`src/rtl/pes_elevator_pkg.sv`:
```
// pes_elevator_pkg: shared scheduler state encoding, floor sizing defaults and floor index type.
package pes_elevator_pkg;
  localparam int NUM_FLOORS = 8;
  localparam int FLOOR_W = 3;
  typedef logic [FLOOR_W-1:0] floor_t;
  typedef enum logic [1:0] {IDLE, SELECT, ISSUE, CLEAR} state_t;
endpackage

```
`src/rtl/pes_call_debounce.sv`:
```
// pes_call_debounce: per-bit 2-flop synchronizer followed by a stable-sample counter filter.
module pes_call_debounce #(
  parameter int WIDTH = 8,
  parameter int CYCLES = 16
) (
  input  logic             clk,
  input  logic             rst_n,
  input  logic [WIDTH-1:0] din,
  output logic [WIDTH-1:0] dout
);
  localparam int CW = $clog2(CYCLES + 1);
  logic [WIDTH-1:0] s1, s2;
  always_ff @(posedge clk or negedge rst_n)
    if (!rst_n) begin
      s1 <= '0;
      s2 <= '0;
    end else begin
      s1 <= din;
      s2 <= s1;
    end
  for (genvar i = 0; i < WIDTH; i++) begin : g_bit
    logic [CW-1:0] cnt;
    logic q;
    // the level flips only after CYCLES consecutive samples disagree with it
    always_ff @(posedge clk or negedge rst_n)
      if (!rst_n) begin
        cnt <= '0;
        q <= 1'b0;
      end else if (s2[i] == q) cnt <= '0;
      else if (cnt == CW'(CYCLES - 1)) begin
        cnt <= '0;
        q <= s2[i];
      end else cnt <= cnt + CW'(1);
    assign dout[i] = q;
  end
endmodule

```
`src/rtl/pes_elevator_call_sched.sv`:
```
// pes_elevator_call_sched: latches floor calls and dispatches SCAN-ordered targets to the core.
// Optional PES_CALL_DEBOUNCE_EN filters call buttons through pes_call_debounce before edge detection.
module pes_elevator_call_sched
  import pes_elevator_pkg::*;
#(
  parameter int NUM_FLOORS = pes_elevator_pkg::NUM_FLOORS,
  parameter int FLOOR_W = pes_elevator_pkg::FLOOR_W,
  parameter int DEBOUNCE_CYCLES = 16
) (
  input  logic                  clk,
  input  logic                  reset,
  input  logic [NUM_FLOORS-1:0] call_btn,
  input  logic [FLOOR_W-1:0]    cur_floor,
  input  logic                  complete,
  input  logic                  over_weight,
  output logic                  req_valid,
  output logic [FLOOR_W-1:0]    request_floor,
  output logic [NUM_FLOORS-1:0] pending,
  output logic                  dir_up,
  output logic                  busy
);
  state_t state;
  logic [NUM_FLOORS-1:0] btn_f, btn_prev, rise, clr_mask, pend_nxt;
  logic [FLOOR_W-1:0] cf, up_idx, dn_idx, target;
  logic up_f, dn_f, here;
`ifdef PES_CALL_DEBOUNCE_EN
  pes_call_debounce #(.WIDTH(NUM_FLOORS), .CYCLES(DEBOUNCE_CYCLES)) u_debounce (
    .clk(clk), .rst_n(reset), .din(call_btn), .dout(btn_f)
  );
`else
  assign btn_f = call_btn;
`endif
  if (DEBOUNCE_CYCLES < 1 || NUM_FLOORS > (1 << FLOOR_W)) begin : g_bad_params
    $error("pes_elevator_call_sched: inconsistent parameters");
  end
  // a call landing on the floor being cleared is dropped: the car is already there
  assign rise = btn_f & ~btn_prev;
  assign clr_mask = (state == CLEAR) ? NUM_FLOORS'(1) << request_floor : '0;
  assign pend_nxt = (pending | rise) & ~clr_mask;
  assign cf = (int'(cur_floor) >= NUM_FLOORS) ? FLOOR_W'(NUM_FLOORS - 1) : cur_floor;
  assign here = pending[cf];
  always_comb begin
    up_f = 1'b0;
    dn_f = 1'b0;
    up_idx = '0;
    dn_idx = '0;
    for (int i = NUM_FLOORS - 1; i >= 0; i--)
      if (pending[i] && i > int'(cf)) begin
        up_f = 1'b1;
        up_idx = FLOOR_W'(i);
      end
    for (int i = 0; i < NUM_FLOORS; i++)
      if (pending[i] && i < int'(cf)) begin
        dn_f = 1'b1;
        dn_idx = FLOOR_W'(i);
      end
  end
  assign target = here ? cf : dir_up ? (up_f ? up_idx : dn_idx) : (dn_f ? dn_idx : up_idx);
  assign busy = state != IDLE;
  always_ff @(posedge clk or negedge reset)
    if (!reset) begin
      state <= IDLE;
      pending <= '0;
      btn_prev <= '0;
      req_valid <= 1'b0;
      request_floor <= '0;
      dir_up <= 1'b1;
    end else begin
      btn_prev <= btn_f;
      pending <= pend_nxt;
      case (state)
        IDLE: if (pending != '0 && !over_weight) state <= SELECT;
        SELECT:
          if (pending == '0 || over_weight) state <= IDLE;
          else begin
            request_floor <= target;
            req_valid <= 1'b1;
            dir_up <= here ? dir_up : dir_up ? up_f : !dn_f;
            state <= ISSUE;
          end
        ISSUE:
          if (complete) begin
            req_valid <= 1'b0;
            state <= CLEAR;
          end
        CLEAR: state <= (pend_nxt != '0) ? SELECT : IDLE;
        default: state <= IDLE;
      endcase
    end
endmodule

```
`config.mk`:
```
export PLATFORM = asap7
export DESIGN_NAME = pes_elevator_call_sched
export DESIGN_NICKNAME = d
export VERILOG_FILES = /design/src/rtl/pes_elevator_pkg.sv /design/src/rtl/pes_call_debounce.sv /design/src/rtl/pes_elevator_call_sched.sv
export SDC_FILE = /design/constraint.sdc
export NUM_CORES = 1
export LEC_CHECK = 0
export ABC_AREA = 1
export BUFFER_PORTS_ARGS = -buffer_cell BUFx4_ASAP7_75t_R
export CAP_MARGIN = 30
export CELL_PAD_IN_SITES_DETAIL_PLACEMENT = 1
export CELL_PAD_IN_SITES_GLOBAL_PLACEMENT = 1
export CORE_MARGIN = 1.2
export CORE_UTILIZATION = 45
export CORNER = TC
export CTS_CLUSTER_SIZE = 20
export DETAILED_ROUTE_END_ITERATION = 8
export HOLD_SLACK_MARGIN = 8.0
export PLACE_DENSITY_LB_ADDON = 0.1
export SLEW_MARGIN = 20
export SYNTH_ARGS = -nofsm -noshare
export SYNTH_HDL_FRONTEND = slang
export SYNTH_SLANG_ARGS = --single-unit
```
`constraint.sdc`:
```
# times in ps, capacitances in fF
create_clock -name clk -period 360 [get_ports clk]
set_clock_uncertainty 20 [all_clocks]
set_input_delay 36 -clock clk [delete_from_list [all_inputs] [get_ports clk]]
set_output_delay 36 -clock clk [all_outputs]
set_load 10 [all_outputs]
```
`asap7_excerpts/config.mk`:
```
# Some lines of asap7/config.mk
# A value set with ?= is a default, which the design's own settings replace.
export DONT_USE_CELLS          = *x1p*_ASAP7* *xp*_ASAP7*
export DONT_USE_CELLS          += SDF* ICG*
export PLACE_DENSITY ?= 0.60
export MIN_ROUTING_LAYER       ?= M2
export MIN_CLK_ROUTING_LAYER   ?= M4
export MAX_ROUTING_LAYER       ?= M7
```
`asap7_excerpts/tech.lef`:
```
# Some lines of asap7/lef/asap7_tech_1x_201209.lef
LAYER M2
  TYPE ROUTING ;
  DIRECTION HORIZONTAL ;
  WIDTH 0.018 ;
  PITCH 0.045 0.036 ;
END M2
LAYER M3
  TYPE ROUTING ;
  DIRECTION VERTICAL ;
  PITCH 0.036 ;
  WIDTH 0.018 ;
END M3
LAYER M4
  TYPE ROUTING ;
  DIRECTION HORIZONTAL ;
  PITCH 0.048 ;
  WIDTH 0.024 ;
END M4
LAYER M5
  TYPE ROUTING ;
  DIRECTION VERTICAL ;
  PITCH 0.048 ;
  WIDTH 0.024 ;
END M5
LAYER M6
  TYPE ROUTING ;
  DIRECTION HORIZONTAL ;
  PITCH 0.064 ;
  WIDTH 0.032 ;
END M6
LAYER M7
  TYPE ROUTING ;
  DIRECTION VERTICAL ;
  PITCH 0.064 ;
  WIDTH 0.032 ;
  TYPE ROUTING ;
  DIRECTION VERTICAL ;
END M7
# Some lines of asap7/lef/asap7sc7p5t_28_R_1x_220121a.lef
SITE asap7sc7p5t
  CLASS CORE ;
  SIZE 0.054 BY 0.270 ;
END asap7sc7p5t
```
`asap7_excerpts/setRC.tcl`:
```
# Some lines of asap7/setRC.tcl
# Resistance in kohm and capacitance in fF, per um of wire. Final timing uses extracted values instead.
set_layer_rc -layer M2 -resistance 4.62311E-02 -capacitance 1.84542E-01
set_layer_rc -layer M3 -resistance 3.63251E-02 -capacitance 1.53955E-01
set_layer_rc -layer M4 -resistance 2.03083E-02 -capacitance 1.89434E-01
set_layer_rc -layer M5 -resistance 1.93005E-02 -capacitance 1.71593E-01
set_layer_rc -layer M6 -resistance 1.18619E-02 -capacitance 1.76146E-01
set_layer_rc -layer M7 -resistance 1.25311E-02 -capacitance 1.47030E-01
set_wire_rc -signal -resistance 3.23151E-02 -capacitance 1.73323E-01
set_wire_rc -clock -resistance 5.13971E-02 -capacitance 1.44549E-01
```
`asap7_excerpts/cells.lib`:
```
/* Excerpt of the cell library that the flow read, with its values unchanged. It holds, for a
   selection of cell families, the type with the most instances after synthesis (run 1). It also
   covers part of the worst setup path after synthesis (run 1). Some of that path's arcs have their
   delay table, with only the index points near the path's slews and loads. Where several tables fit
   an arc's edges, the slowest sets its delay; tables that set no delay on this path are left out.
   Further tables are examples, with their first few index points only. All files have the units and
   conditions of the first. Everything else is left out. */
/* asap7/lib/NLDM/asap7sc7p5t_AO_RVT_TT_nldm_211120.lib.gz */
library (asap7sc7p5t_AO_RVT_TT_nldm_211120) {
  delay_model : table_lookup;
  capacitive_load_unit (1,ff);
  leakage_power_unit : "1pW";
  time_unit : "1ps";
  voltage_unit : "1V";
  nom_temperature : 25;
  nom_voltage : 0.7;
  operating_conditions (PVT_0P7V_25C) {
    process : 1;
    temperature : 25;
    voltage : 0.7;
  }
  lu_table_template (delay_template_7x7_x1) {
    variable_1 : input_net_transition;
    variable_2 : total_output_net_capacitance;
  }
  power_lut_template (power_template_7x7_x1) {
    variable_1 : input_transition_time;
    variable_2 : total_output_net_capacitance;
  }
  cell (AO21x1_ASAP7_75t_R) {
    area : 0.08748;
    pin (Y) {
      direction : output;
      function : "(A1 * A2) + (B)";
      max_capacitance : 46.08;
      timing () {
        related_pin : "A2";
        timing_sense : positive_unate;
        timing_type : combinational;
        cell_rise (delay_template_7x7_x1) {
          index_1 ("80, 160");
          index_2 ("0.72, 1.44, 2.88");
          values ( \
            "30.7877, 34.2057, 40.339", \
            "38.0617, 41.5957, 47.7751" \
          );
        }
      }
      timing () {
        related_pin : "B";
        timing_sense : positive_unate;
        timing_type : combinational;
        when : "(!A1 * A2)";
        cell_rise (delay_template_7x7_x1) {
          index_1 ("10, 20");
          index_2 ("0.72, 1.44, 2.88");
          values ( \
            "15.5146, 18.6053, 24.4576", \
            "18.483, 21.5831, 27.4473" \
          );
        }
      }
    }
    pin (A1) {
      direction : input;
      capacitance : 0.556025;
      rise_capacitance : 0.556025;
      fall_capacitance : 0.547479;
    }
    pin (A2) {
      direction : input;
      capacitance : 0.57002;
      rise_capacitance : 0.57002;
      fall_capacitance : 0.56961;
    }
    pin (B) {
      direction : input;
      capacitance : 0.570737;
      rise_capacitance : 0.56451;
      fall_capacitance : 0.570737;
    }
  }
  cell (AOI21x1_ASAP7_75t_R) {
    area : 0.11664;
    leakage_power () {
      value : 126.959;
    }
    pin (Y) {
      direction : output;
      function : "(!A1 * !B) + (!A2 * !B)";
      max_capacitance : 23.04;
      internal_power () {
        related_pin : "B";
        when : "(!A1 * !A2)";
        rise_power (power_template_7x7_x1) {
          index_1 ("5, 10, 20");
          index_2 ("0.36, 0.72, 1.44");
          values ( \
            "0.253657, 0.257604, 0.26242", \
            "0.247912, 0.252821, 0.257262", \
            "0.24765, 0.247589, 0.24913" \
          );
        }
      }
    }
    pin (A1) {
      direction : input;
      capacitance : 1.11252;
      rise_capacitance : 1.09883;
      fall_capacitance : 1.11252;
    }
    pin (A2) {
      direction : input;
      capacitance : 0.963289;
      rise_capacitance : 0.963289;
      fall_capacitance : 0.962465;
    }
    pin (B) {
      direction : input;
      capacitance : 1.13437;
      rise_capacitance : 1.13437;
      fall_capacitance : 1.1324;
    }
  }
}
/* asap7/lib/NLDM/asap7sc7p5t_INVBUF_RVT_TT_nldm_220122.lib.gz */
library (asap7sc7p5t_INVBUF_RVT_TT_nldm_211120) {
  lu_table_template (delay_template_7x7_x1) {
    variable_1 : input_net_transition;
    variable_2 : total_output_net_capacitance;
  }
  cell (INVx1_ASAP7_75t_R) {
    area : 0.04374;
    leakage_power () {
      value : 51.1588;
    }
    pin (Y) {
      direction : output;
      function : "!A";
      max_capacitance : 46.08;
      timing () {
        related_pin : "A";
        timing_sense : negative_unate;
        timing_type : combinational;
        cell_rise (delay_template_7x7_x1) {
          index_1 ("20, 40");
          index_2 ("11.52, 23.04");
          values ( \
            "55.0418, 100.506", \
            "62.513, 107.798" \
          );
        }
        cell_fall (delay_template_7x7_x1) {
          index_1 ("20, 40, 80, 160");
          index_2 ("0.72, 1.44");
          values ( \
            "10.1061, 13.3743", \
            "13.269, 17.8226", \
            "17.3575, 23.7179", \
            "22.5185, 31.2389" \
          );
        }
      }
    }
    pin (A) {
      direction : input;
      capacitance : 0.619928;
      rise_capacitance : 0.619928;
      fall_capacitance : 0.619647;
    }
  }
}
/* asap7/lib/NLDM/asap7sc7p5t_OA_RVT_TT_nldm_211120.lib.gz */
library (asap7sc7p5t_OA_RVT_TT_nldm_211120) {
  lu_table_template (delay_template_7x7_x1) {
    variable_1 : input_net_transition;
    variable_2 : total_output_net_capacitance;
  }
  cell (OA21x2_ASAP7_75t_R) {
    area : 0.10206;
    pin (Y) {
      direction : output;
      function : "(A1 * B) + (A2 * B)";
      max_capacitance : 92.16;
      timing () {
        related_pin : "A1";
        timing_sense : positive_unate;
        timing_type : combinational;
        cell_fall (delay_template_7x7_x1) {
          index_1 ("10, 20, 40");
          index_2 ("1.44, 2.88, 5.76");
          values ( \
            "25.1168, 28.5936, 34.3381", \
            "27.6404, 31.1131, 36.8611", \
            "32.2388, 35.7356, 41.5246" \
          );
        }
      }
    }
    pin (A1) {
      direction : input;
      capacitance : 0.554684;
      rise_capacitance : 0.547145;
      fall_capacitance : 0.554684;
    }
    pin (A2) {
      direction : input;
      capacitance : 0.584891;
      rise_capacitance : 0.583924;
      fall_capacitance : 0.584891;
    }
    pin (B) {
      direction : input;
      capacitance : 0.572654;
      rise_capacitance : 0.572654;
      fall_capacitance : 0.565111;
    }
  }
}
/* asap7/lib/NLDM/asap7sc7p5t_SEQ_RVT_TT_nldm_220123.lib */
library (asap7sc7p5t_SEQ_RVT_TT_nldm_220123) {
  lu_table_template (delay_template_7x7) {
    variable_1 : input_net_transition;
    variable_2 : total_output_net_capacitance;
  }
  power_lut_template (passive_power_template_7x1) {
    variable_1 : input_transition_time;
  }
  cell (DFFASRHQNx1_ASAP7_75t_R) {
    area : 0.37908;
    leakage_power () {
      value : 288.555;
    }
    pin (QN) {
      direction : output;
      function : "IQN";
      max_capacitance : 46.08;
      timing () {
        related_pin : "CLK";
        timing_sense : non_unate;
        timing_type : rising_edge;
        cell_fall (delay_template_7x7) {
          index_1 ("5, 10, 20");
          index_2 ("0.72, 1.44, 2.88, 5.76");
          values ( \
            "52.3163, 58.133, 67.2161, 80.6453", \
            "54.0278, 59.8579, 68.9454, 82.3745", \
            "57.3852, 63.2169, 72.3062, 85.7377" \
          );
        }
      }
    }
    pin (CLK) {
      direction : input;
      capacitance : 0.462899;
      rise_capacitance : 0.462899;
      fall_capacitance : 0.461096;
      internal_power () {
        when : "(!D * !RESETN * !SETN * !QN)";
        rise_power (passive_power_template_7x1) {
          index_1 ("5, 10");
          values ( \
            "0.267014, 0.264108" \
          );
        }
      }
    }
    pin (D) {
      direction : input;
      capacitance : 0.561679;
      rise_capacitance : 0.561679;
      fall_capacitance : 0.558755;
    }
    pin (RESETN) {
      direction : input;
      capacitance : 0.73979;
      rise_capacitance : 0.73979;
      fall_capacitance : 0.737324;
    }
    pin (SETN) {
      direction : input;
      capacitance : 1.07945;
      rise_capacitance : 1.07724;
      fall_capacitance : 1.07945;
    }
    ff (IQN,IQNN) {
      clear : "!SETN";
      clocked_on : "CLK";
      next_state : "!D";
      preset : "!RESETN";
    }
  }
}
/* asap7/lib/NLDM/asap7sc7p5t_SIMPLE_RVT_TT_nldm_211120.lib.gz */
library (asap7sc7p5t_SIMPLE_RVT_TT_nldm_211120) {
  lu_table_template (delay_template_7x7_x1) {
    variable_1 : input_net_transition;
    variable_2 : total_output_net_capacitance;
  }
  cell (NAND2x1_ASAP7_75t_R) {
    area : 0.08748;
    leakage_power () {
      value : 91.2355;
    }
    pin (Y) {
      direction : output;
      function : "(!A) + (!B)";
      max_capacitance : 46.08;
      timing () {
        related_pin : "A";
        timing_sense : negative_unate;
        timing_type : combinational;
        cell_rise (delay_template_7x7_x1) {
          index_1 ("10, 20, 40");
          index_2 ("1.44, 2.88, 5.76");
          values ( \
            "15.154, 20.9162, 32.3863", \
            "18.7545, 24.5881, 36.0576", \
            "25.3203, 32.1452, 43.7216" \
          );
        }
      }
    }
    pin (A) {
      direction : input;
      capacitance : 0.990183;
      rise_capacitance : 0.990183;
      fall_capacitance : 0.953971;
    }
    pin (B) {
      direction : input;
      capacitance : 0.990331;
      rise_capacitance : 0.988843;
      fall_capacitance : 0.990331;
    }
  }
  cell (NOR2x1_ASAP7_75t_R) {
    area : 0.08748;
    leakage_power () {
      value : 82.0628;
    }
    pin (Y) {
      direction : output;
      function : "(!A * !B)";
      max_capacitance : 46.08;
    }
    pin (A) {
      direction : input;
      capacitance : 1.00136;
      rise_capacitance : 0.963743;
      fall_capacitance : 1.00136;
    }
    pin (B) {
      direction : input;
      capacitance : 1.01718;
      rise_capacitance : 1.01718;
      fall_capacitance : 1.01471;
    }
  }
}
```
Cells and area after synthesis (run 1), for the excerpt's cell types
{ "synth_cell_usage": {"columns": ["cell", "n", "total_area_um2"], "rows": [
  ["INVx1", 28, 1.225],
  ["AOI21x1", 27, 3.149],
  ["NAND2x1", 26, 2.274],
  ["DFFASRHQNx1", 23, 8.719],
  ["NOR2x1", 19, 1.662],
  ["AO21x1", 13, 1.137],
  ["OA21x2", 6, 0.612],
  ["types not in the excerpt (15)", 45, 5.001],
  ["total", 187, 23.780]
]} }

Slew, load and delay along the worst setup path after synthesis (run 1)
OpenSTA, ideal clock, no wires.
{ "synth_path_start": {"path_type": "register to register", "launch_clk_at_ps": 0.0} }
{ "synth_arcs": {"columns": ["cell", "pins", "edges", "input_transition_ps", "output_load_fF", "cell_delay_ps", "t_out_ps"], "rows": [
  ["DFFASRHQNx1", "CLK to QN", "rise to fall", 0.0, 2.31, 61.9, 61.9],
  ["INVx1", "A to Y", "fall to rise", 34.0, 11.70, 61.0, 122.9],
  ["AO21x1", "A2 to Y", "rise to rise", 104.9, 0.56, 32.3, 155.2],
  ["AO21x1", "B to Y", "rise to rise", 12.1, 0.99, 17.3, 172.5],
  ["NAND2x1", "B to Y", "rise to fall", 14.5, 2.20, 13.9, 186.3],
  ["NAND2x1", "A to Y", "fall to rise", 18.1, 4.00, 28.4, 214.7],
  ["INVx1", "A to Y", "rise to fall", 42.4, 1.10, 16.0, 230.7],
  ["OA21x2", "A1 to Y", "fall to fall", 17.5, 1.11, 26.2, 256.9],
  ["AOI21x1", "A1 to Y", "fall to rise", 10.3, 0.56, 10.4, 267.3]
]} }
{ "synth_path_end": {"arrival_time_ps": 267.3, "t_required_ps": 313.1, "setup_slack_ps": 45.8} }

==> impl_metrics.env, run 1 <==
export IMPL_status="finished, final reports clean"
export IMPL_grt_setup_unrepaired="false"
export IMPL_port_buffers=28
export IMPL_wl_m4_um=47
export IMPL_hp_class="input pin to asynchronous set/reset pin"
export IMPL_m3_length_um=317
export IMPL_grt_pass1_vias=1892
export IMPL_drt_first_pass_iters=4
export IMPL_crit_type="register to register"
export IMPL_core_area_um2=50.4
export IMPL_drc=0
export IMPL_powerDensity_mw_per_mm2=13500
export IMPL_cts_made_buffers=3
export IMPL_final_hold_viol_count=0
export IMPL_rows=26
export IMPL_grt_pass1_wl_um=954
export IMPL_io_pins=29
export IMPL_start_util=0.472
export IMPL_cp_arrival_ps=323
export IMPL_design_area_um2=30.8
export IMPL_syn_avg_cell_area_um2=0.127
export IMPL_setup_viol=0
export IMPL_tightest_slew_ps=104
export IMPL_timing_final_crit_share=0.855
export IMPL_num_antenna_cells=0
export IMPL_tritoncts="done"
export IMPL_path_max_fanout=7
export IMPL_clock_sinks=23
export IMPL_nets=280
export IMPL_postCtsResizedCells=0
export IMPL_routed_wl_um=590
export IMPL_fin_tns_setup_ps=0
export IMPL_drive_gt1_frac=0.295
export IMPL_rr_worst_depth=6
export IMPL_start_kind="register"
export IMPL_relSlewSlack=0.675
export IMPL_die_y_um=9.67
export IMPL_clockBufferDepth=2
export IMPL_dpl_cell_area_um2=28.6
export IMPL_slew_violations=0
export IMPL_insertion_delay_ps=51
export IMPL_nFillCells=412
export IMPL_reg2reg_slack_ps=52
export IMPL_maxCapViolations=0
export IMPL_num_vias=1915
export IMPL_dr_first_iter_drc_count=60
export IMPL_root_buffer="BUFx2"
export IMPL_wl_m2_um=209
export IMPL_seq_area_frac_synth=0.367
export IMPL_die_area_um2=93.5
export IMPL_htree_levels=1
export IMPL_min_period_ps=308
export IMPL_crit_path_end_kind="register"
export IMPL_required_ps=375
export IMPL_wl_per_cell_um=1.87
export IMPL_leakagePower_nw=21.8
export IMPL_grt_max_degree=24
export IMPL_syn_to_final_growth_pct=29.4
export IMPL_seq_area_um2=8.72
export IMPL_cts_clk_slew_worst_paths_ps=44
export IMPL_grt_overflow_total=0
export IMPL_r2r_end="dir_up"
export IMPL_ir_drop_mv=2.43
export IMPL_gp_congestion=0.534
export IMPL_synth_cell_area_um2=23.8
export IMPL_utilization=0.610
export IMPL_yosys_warnings=1
export IMPL_syn_inst=187
export IMPL_routed_via_density=6.06
export IMPL_die_w_um=9.67
export IMPL_timing_rr_start="pending[4]"
export IMPL_synth_distinct_cells=22
export IMPL_grt_usage=0.0838
export IMPL_ys_seq_elements=23
export IMPL_fmax_mhz=3250
export IMPL_postRouteAntennaNets=0
export IMPL_place_hpwl_um=432
export IMPL_multiInputGateArea_um2=12.8
-- where the power goes --
group / switching [mW] / total [mW] / internal, mW
registers: 0.0274 / 0.125 / 0.0974
logic: 0.171 / 0.255 / 0.0839
clock network: 0.0253 / 0.0353 / 0.0101
total: 0.224 / 0.415 / 0.191
-- sequential cells by signal, summed over array words and instances, names as in the netlist --
name,count
btn_prev,8
request_floor,3
state,2
req_valid,1
dir_up,1
pending,8
-- cell usage after synthesis --
cell type / count / area, um^2
AO21x1: 13 / 1.14
OAI21x1: 13 / 1.52
NAND3x1: 2 / 0.321
AOI21x1: 27 / 3.15
INVx1: 28 / 1.22
OR4x1: 2 / 0.204
NOR2x1: 19 / 1.66
AOI22x1: 2 / 0.292
TIEHIx1: 1 / 0.0437
AND3x4: 1 / 0.204
DFFASRHQNx1: 23 / 8.72
OA21x2: 6 / 0.612
AND3x1: 1 / 0.0875
INVx2: 7 / 0.408
NAND2x1: 26 / 2.27
NAND2x2: 1 / 0.146
BUFx12f: 1 / 0.262
OR3x1: 3 / 0.262
AND2x2: 5 / 0.437
BUFx6f: 2 / 0.292
AND4x1: 2 / 0.204
NOR3x1: 2 / 0.321
-- stage by stage --
step	instances	worst slack (ps)	total power, mW	hold WS, ps
3_3_place_gp	286	55.6	0.372	27.9
2_1_floorplan	209	45.8	0.320	-10.7
3_5_place_dp	286	48.3	0.375	27.9
5_1_grt	316	40.6	0.429	10.6
4_1_cts	316	52.7	0.413	8.74
6_report	316	52.0	0.415	9.78
-- routing by layer --
layer | up-vias | track usage | part of all wire
M1 | 732 | - | -
M2 | 1053 | 0.173 | 0.35
M3 | 109 | 0.185 | 0.54
M4 | 21 | 0.0221 | 0.080
M5 | 0 | 0.0220 | 0.027
M6 | 0 | 0 | 0
M7 | - | 0 | 0
-- kinds of logic (layout without fill, tap and decap cells) --
kind of cell	Yosys count	after routing	share of synthesized area
AND/OR/NAND/NOR	64	64	0.258
buffers and inverters	38	93	0.0920
flip-flops	23	23	0.367
AO/OA/AOI/OAI	61	61	0.282
other	1	23	0.00184
-- critical path, cell delays in order, from the launching register on --
cell and delay (ps):
DFFASRHQNx1 93, AND4x1 28, AO21x1 30, NOR3x1 34, INVx1 31, OR3x1 41
NAND2x2 12
-- layout by cell type, fill, tap and decap left out, drive strengths merged --
cell,n
INV,36
NAND3,2
AND3,2
AO21,13
OR4,2
NAND2,27
DFFASRHQN,23
AND4,2
NOR2,19
AOI21,27
AND2,5
AOI22,2
OA21,6
OR3,3
NOR3,2
OAI21,13
TIEHI,23
BUF,57
-- what timing repair did --
action,4_1_cts,5_1_grt
hold buffers,26,0
setup buffers,0,0
setup endpoints to repair,0,0
hold endpoints to repair,39,0
-- final cells by class --
cell class	instances	area share
multi-input combinational	125	0.417
sequential	23	0.283
timing repair buffer	54	0.155
inverter	35	0.0531
tap	52	0.0493
tie	23	0.0327
clock buffer	3	0.00711
clock inverter	1	0.00284
-- worst max path at each step --
stage | from | end | slack (ps) | depth (start not counted)
finish | pending[4] | dir_up | 52 | 6
global route | pending[3] | request_floor[0] | 41 | 11
CTS | pending[3] | dir_up | 53 | 9
detailed placement | cur_floor[2] | dir_up | 48 | 9
global placement | cur_floor[2] | dir_up | 56 | 9
floorplan | pending[0] | request_floor[0] | 46 | 8
(Power assumes the default switching activity.)
==> run 2: changes to the inputs <==
CORE_MARGIN = default   (was 1.2)
==> impl_metrics.env, run 2 (same netlist as run 1, synthesis figures left out) <==
export IMPL_status="finished, final reports clean"
export IMPL_tightest_slew_ps=100
export IMPL_layout_commonest_cell="BUFx2"
export IMPL_postCtsResizedCells=0
export IMPL_routed_wl_um=596
export IMPL_cp_cell_sequence="INVx2, NAND2x1, OAI21x1, INVx1, NAND2x1, INVx1, NAND2x1, NAND2x1, NAND2x1, NAND2x1, AOI21x1"
export IMPL_most_common_layout_cells="30 x BUFx2, 28 x INVx1, 28 x BUFx4"
export IMPL_grt_setup_unrepaired="false"
export IMPL_path_buf_inv=3
export IMPL_nets=280
export IMPL_drt_first_pass_iters=2
export IMPL_drive_gt1_frac=0.295
export IMPL_grtUsagem4=0.0189
export IMPL_busiest_layer="M3"
export IMPL_cpLargestDelayFamily="simple AND/OR/NAND/NOR gates"
export IMPL_cts_clk_slew_worst_paths_ps=38
export IMPL_crit_path_end_kind="register"
export IMPL_wl_per_cell_um=1.89
export IMPL_core_area_um2=50.8
export IMPL_required_ps=372
export IMPL_start_kind="register"
export IMPL_cts_made_buffers=3
export IMPL_relSlewSlack=0.687
export IMPL_cp_common_cell="NAND2x1"
export IMPL_fmax_mhz=3270
export IMPL_clock_sinks=23
export IMPL_ir_drop_mv=2.34
export IMPL_cts_setup_buffers=0
export IMPL_design_area_um2=30.7
export IMPL_utilization=0.605
export IMPL_drc=0
export IMPL_hold_slack_ps=11.1
export IMPL_nFillCells=413
export IMPL_wl_m2_um=195
export IMPL_start_util=0.468
export IMPL_grt_pass1_wl_um=960
export IMPL_maxCapViolations=0
export IMPL_num_antenna_cells=0
export IMPL_fin_tns_setup_ps=0
export IMPL_dpl_cell_area_um2=28.6
export IMPL_final_hold_viol_count=0
export IMPL_htree_levels=1
export IMPL_port_buffers=28
export IMPL_root_buffer="BUFx2"
export IMPL_hp_class="input pin to asynchronous set/reset pin"
export IMPL_die_y_um=9.27
export IMPL_crit_type="register to register"
export IMPL_min_period_ps=306
export IMPL_m3_usage=0.213
export IMPL_cp_arrival_ps=318
export IMPL_grt_util_m2=0.169
export IMPL_syn_to_final_growth_pct=29.3
export IMPL_final_cells=316
export IMPL_io_pins=29
export IMPL_die_area_um2=85.9
export IMPL_powerDensity_mw_per_mm2=13500
export IMPL_place_hpwl_um=427
export IMPL_placed_cells=286
export IMPL_dr_first_iter_drc_count=25
export IMPL_m3_length_um=342
export IMPL_slew_violations=0
export IMPL_grt_pass1_vias=1924
export IMPL_tritoncts="done"
export IMPL_insertion_delay_ps=49
export IMPL_die_w_um=9.27
export IMPL_routed_via_density=6.02
export IMPL_clockBufferDepth=2
export IMPL_gp_congestion=0.565
export IMPL_num_vias=1903
export IMPL_slowest_stage="DFFASRHQNx1"
export IMPL_grt_overflow_total=0
export IMPL_cp_slowest_stage_delay_ps=80
export IMPL_timing_final_crit_share=0.849
export IMPL_power_mw=0.414
export IMPL_place_ws_ps=50.9
export IMPL_rows=26
export IMPL_setup_viol=0
export IMPL_grt_usage=0.0902
export IMPL_postRouteAntennaNets=0
export IMPL_wl_m4_um=37
export IMPL_grt_max_degree=24
export IMPL_path_max_fanout=6
export IMPL_reg_top3="btn_prev (8), pending (8), request_floor (3)"
export IMPL_leakagePower_nw=21.8
export IMPL_fin_ws_ps=54.3
## run 2: worst paths after layout
path	startpoint	end	slack [ps]	cells after the start
max in group asynchronous	reset	dir_up	257	3
min in group clk	cur_floor[2]	request_floor[2]	21	4
hold reg to reg	request_floor[2]	request_floor[2]	47	1
setup / recovery	pending[3]	request_floor[0]	54	11
setup reg to reg	pending[3]	request_floor[0]	54	11
hold / removal	reset	request_floor[0]	11	3
## run 2: layer usage
layer  share of wire  vias up
M7                 0        -
M2              0.33     1059
M6                 0        0
M3              0.57       89
M5             0.035        0
M4             0.062       23
M1                 -      732
## run 2: report_power, final
part	switching (mW)	total (mW)	internal [mW]
Combinational	0.171	0.255	0.0840
Sequential	0.0274	0.125	0.0975
Clock	0.0223	0.0337	0.0114
Total	0.221	0.414	0.193
## run 2: worst register-to-register path, stage delays in order, from the launching register on
cell and delay (ps):
DFFASRHQNx1 80, INVx2 31, NAND2x1 20, OAI21x1 15, INVx1 18, NAND2x1 20, INVx1 12, NAND2x1 18
NAND2x1 15, NAND2x1 16, NAND2x1 12, AOI21x1 13
## run 2: timing repair
action / CTS / global route
setup endpoints to repair: 0 / 0
hold buffers: 26 / 0
hold endpoints to repair: 39 / 0
## run 2: final cells by class
cell class / instances / area [um^2] / area share
flip-flops and latches: 23 / 8.72 / 0.284
well taps: 52 / 1.52 / 0.0493
clock buffers: 4 / 0.292 / 0.00948
tie cells: 23 / 1.01 / 0.0327
multi-input cells: 125 / 12.8 / 0.417
repair buffers: 54 / 4.75 / 0.155
inverters: 35 / 1.63 / 0.0531
==> run 3: changes to the inputs <==
clock period = 310 ps   (was 360 ps; I/O delays follow)
==> impl_metrics.env, run 3 (same netlist as run 1, synthesis figures left out) <==
export IMPL_htree_levels=1
export IMPL_cp_cell_sequence="AOI21x1, INVx1, NAND2x1, NOR2x1, AOI21x1, NOR2x1, OR3x1, NAND2x2"
export IMPL_place_ws_ps=9.29
export IMPL_slew_violations=0
export IMPL_postCtsResizedCells=0
export IMPL_routed_via_density=5.93
export IMPL_cts_clk_slew_worst_paths_ps=40
export IMPL_min_period_ps=302
export IMPL_die_y_um=9.27
export IMPL_tightest_slew_ps=103
export IMPL_insertion_delay_ps=50
export IMPL_start_util=0.468
export IMPL_nFillCells=407
export IMPL_clock_sinks=23
export IMPL_final_hold_viol_count=0
export IMPL_multiInputGateArea_um2=12.8
export IMPL_postRouteAntennaNets=0
export IMPL_seq_area_um2=8.72
export IMPL_grt_pass1_wl_um=981
export IMPL_tritoncts="done"
export IMPL_fin_ws_ps=7.84
export IMPL_crit_path_end_kind="register"
export IMPL_power_frac_clock=0.101
export IMPL_cp_arrival_ps=316
export IMPL_placed_cells=291
export IMPL_num_antenna_cells=0
export IMPL_seqPwrFrac=0.285
export IMPL_dr_first_iter_drc_count=58
export IMPL_die_area_um2=85.9
export IMPL_cp_slowest_stage_delay_ps=83
export IMPL_grt_usage=0.0908
export IMPL_nets=288
export IMPL_p_int_mw=0.241
export IMPL_cpLargestDelayFamily="simple AND/OR/NAND/NOR gates"
export IMPL_required_ps=324
export IMPL_crit_type="register to register"
export IMPL_most_common_layout_cells="30 x BUFx2, 28 x BUFx4, 27 x INVx1, 27 x AOI21x1, 26 x NAND2x1"
export IMPL_final_cells=324
export IMPL_leakagePower_nw=23.3
export IMPL_cts_made_buffers=3
export IMPL_hp_class="input pin to register"
export IMPL_root_buffer="BUFx2"
export IMPL_drc=0
export IMPL_status="finished, final reports clean"
export IMPL_grt_max_degree=24
export IMPL_core_area_um2=50.8
export IMPL_gp_congestion=0.550
export IMPL_num_vias=1921
export IMPL_drive_gt1_frac=0.320
export IMPL_clockBufferDepth=2
export IMPL_place_hpwl_um=449
export IMPL_reg_top3="btn_prev (8), pending (8), request_floor (3)"
export IMPL_worstHoldStart="cur_floor[2]"
export IMPL_drt_first_pass_iters=3
export IMPL_rows=26
export IMPL_p_sw_mw=0.262
export IMPL_io_pins=29
export IMPL_path_max_fanout=4
export IMPL_maxCapViolations=0
export IMPL_port_buffers=28
export IMPL_routed_wl_um=610
export IMPL_fin_tns_setup_ps=0
export IMPL_switching_share=0.520
export IMPL_relSlewSlack=0.679
export IMPL_start_kind="register"
export IMPL_setup_viol=0
export IMPL_timing_rr_start="pending[6]"
export IMPL_syn_to_final_growth_pct=32.8
export IMPL_layout_commonest_cell="BUFx2"
export IMPL_powerDensity_mw_per_mm2=15900
export IMPL_path_buf_inv=1
export IMPL_fmax_mhz=3310
export IMPL_wl_per_cell_um=1.88
export IMPL_grt_overflow_total=0
export IMPL_ir_drop_mv=2.76
export IMPL_combPwrFrac=0.613
export IMPL_die_w_um=9.27
export IMPL_slowest_stage="DFFASRHQNx1"
export IMPL_utilization=0.622
export IMPL_crit_start="pending[6]"
export IMPL_timing_final_crit_share=0.975
export IMPL_grt_pass1_vias=1989
[run 3: cell count changes in the layout (fill, tap and decap cells not counted)]
cell	change
INVx2	+1
BUFx3	+7
INVx1	-1
BUFx10	+1
[run 3: power groups by stage]
| stage | combinational (mW) | clock [mW] | sequential [mW] |
|---|---|---|---|
| 6_report | 0.309 | 0.0509 | 0.143 |
| 5_1_grt | 0.321 | 0.0539 | 0.145 |
| 4_1_cts | 0.305 | 0.0508 | 0.143 |
| 3_5_place_dp | 0.298 | 0 | 0.146 |
| 3_3_place_gp | 0.294 | 0 | 0.145 |
| 2_1_floorplan | 0.230 | 0 | 0.143 |
[run 3: through the flow]
step | area (um^2) | power [mW] | hold slack [ps]
2_1_floorplan | 24.8 | 0.372 | -15.7
4_1_cts | 31.4 | 0.498 | 12.0
3_5_place_dp | 29.0 | 0.443 | 22.9
5_1_grt | 31.6 | 0.520 | 12.6
3_3_place_gp | 29.0 | 0.439 | 22.7
6_report | 31.6 | 0.503 | 14.7
[run 3: worst register-to-register path, stage by stage, from the launching register on]
cell and delay [ps]:
DFFASRHQNx1 83, AOI21x1 33, INVx1 16, NAND2x1 21
NOR2x1 16, AOI21x1 24, NOR2x1 23, OR3x1 38
NAND2x2 12
[run 3: path summary, 6_finish.rpt]
check	endpoint	slack [ps]	cells after the start
min in group asynchronous	request_floor[0]	21	4
max in group asynchronous	dir_up	196	4
min reg2reg	pending[1]	46	2
max	dir_up	8	8
max reg2reg	dir_up	8	8
min	request_floor[2]	15	4
[run 3: layer usage]
metal  up-vias  GRT usage  wire (um)
M1         748          -          -
M2        1049      0.176        197
M3          99      0.209        347
M4          25     0.0198         42
M5           0     0.0325         23
M6           0          0          0
M7           -          0          0
[run 3: cell type report]
type | count | area share
Multi-Input combinational cell | 125 | 0.406
Sequential cell | 23 | 0.276
Timing Repair Buffer | 62 | 0.172
Inverter | 35 | 0.0522
Tap cell | 52 | 0.0480
Tie cell | 23 | 0.0319
Clock buffer | 4 | 0.0134
[run 3: timing repair]
action	4_1_cts	5_1_grt
hold endpoints to repair	39	0
hold buffers	27	0
setup endpoints to repair	0	2
setup buffers	0	2
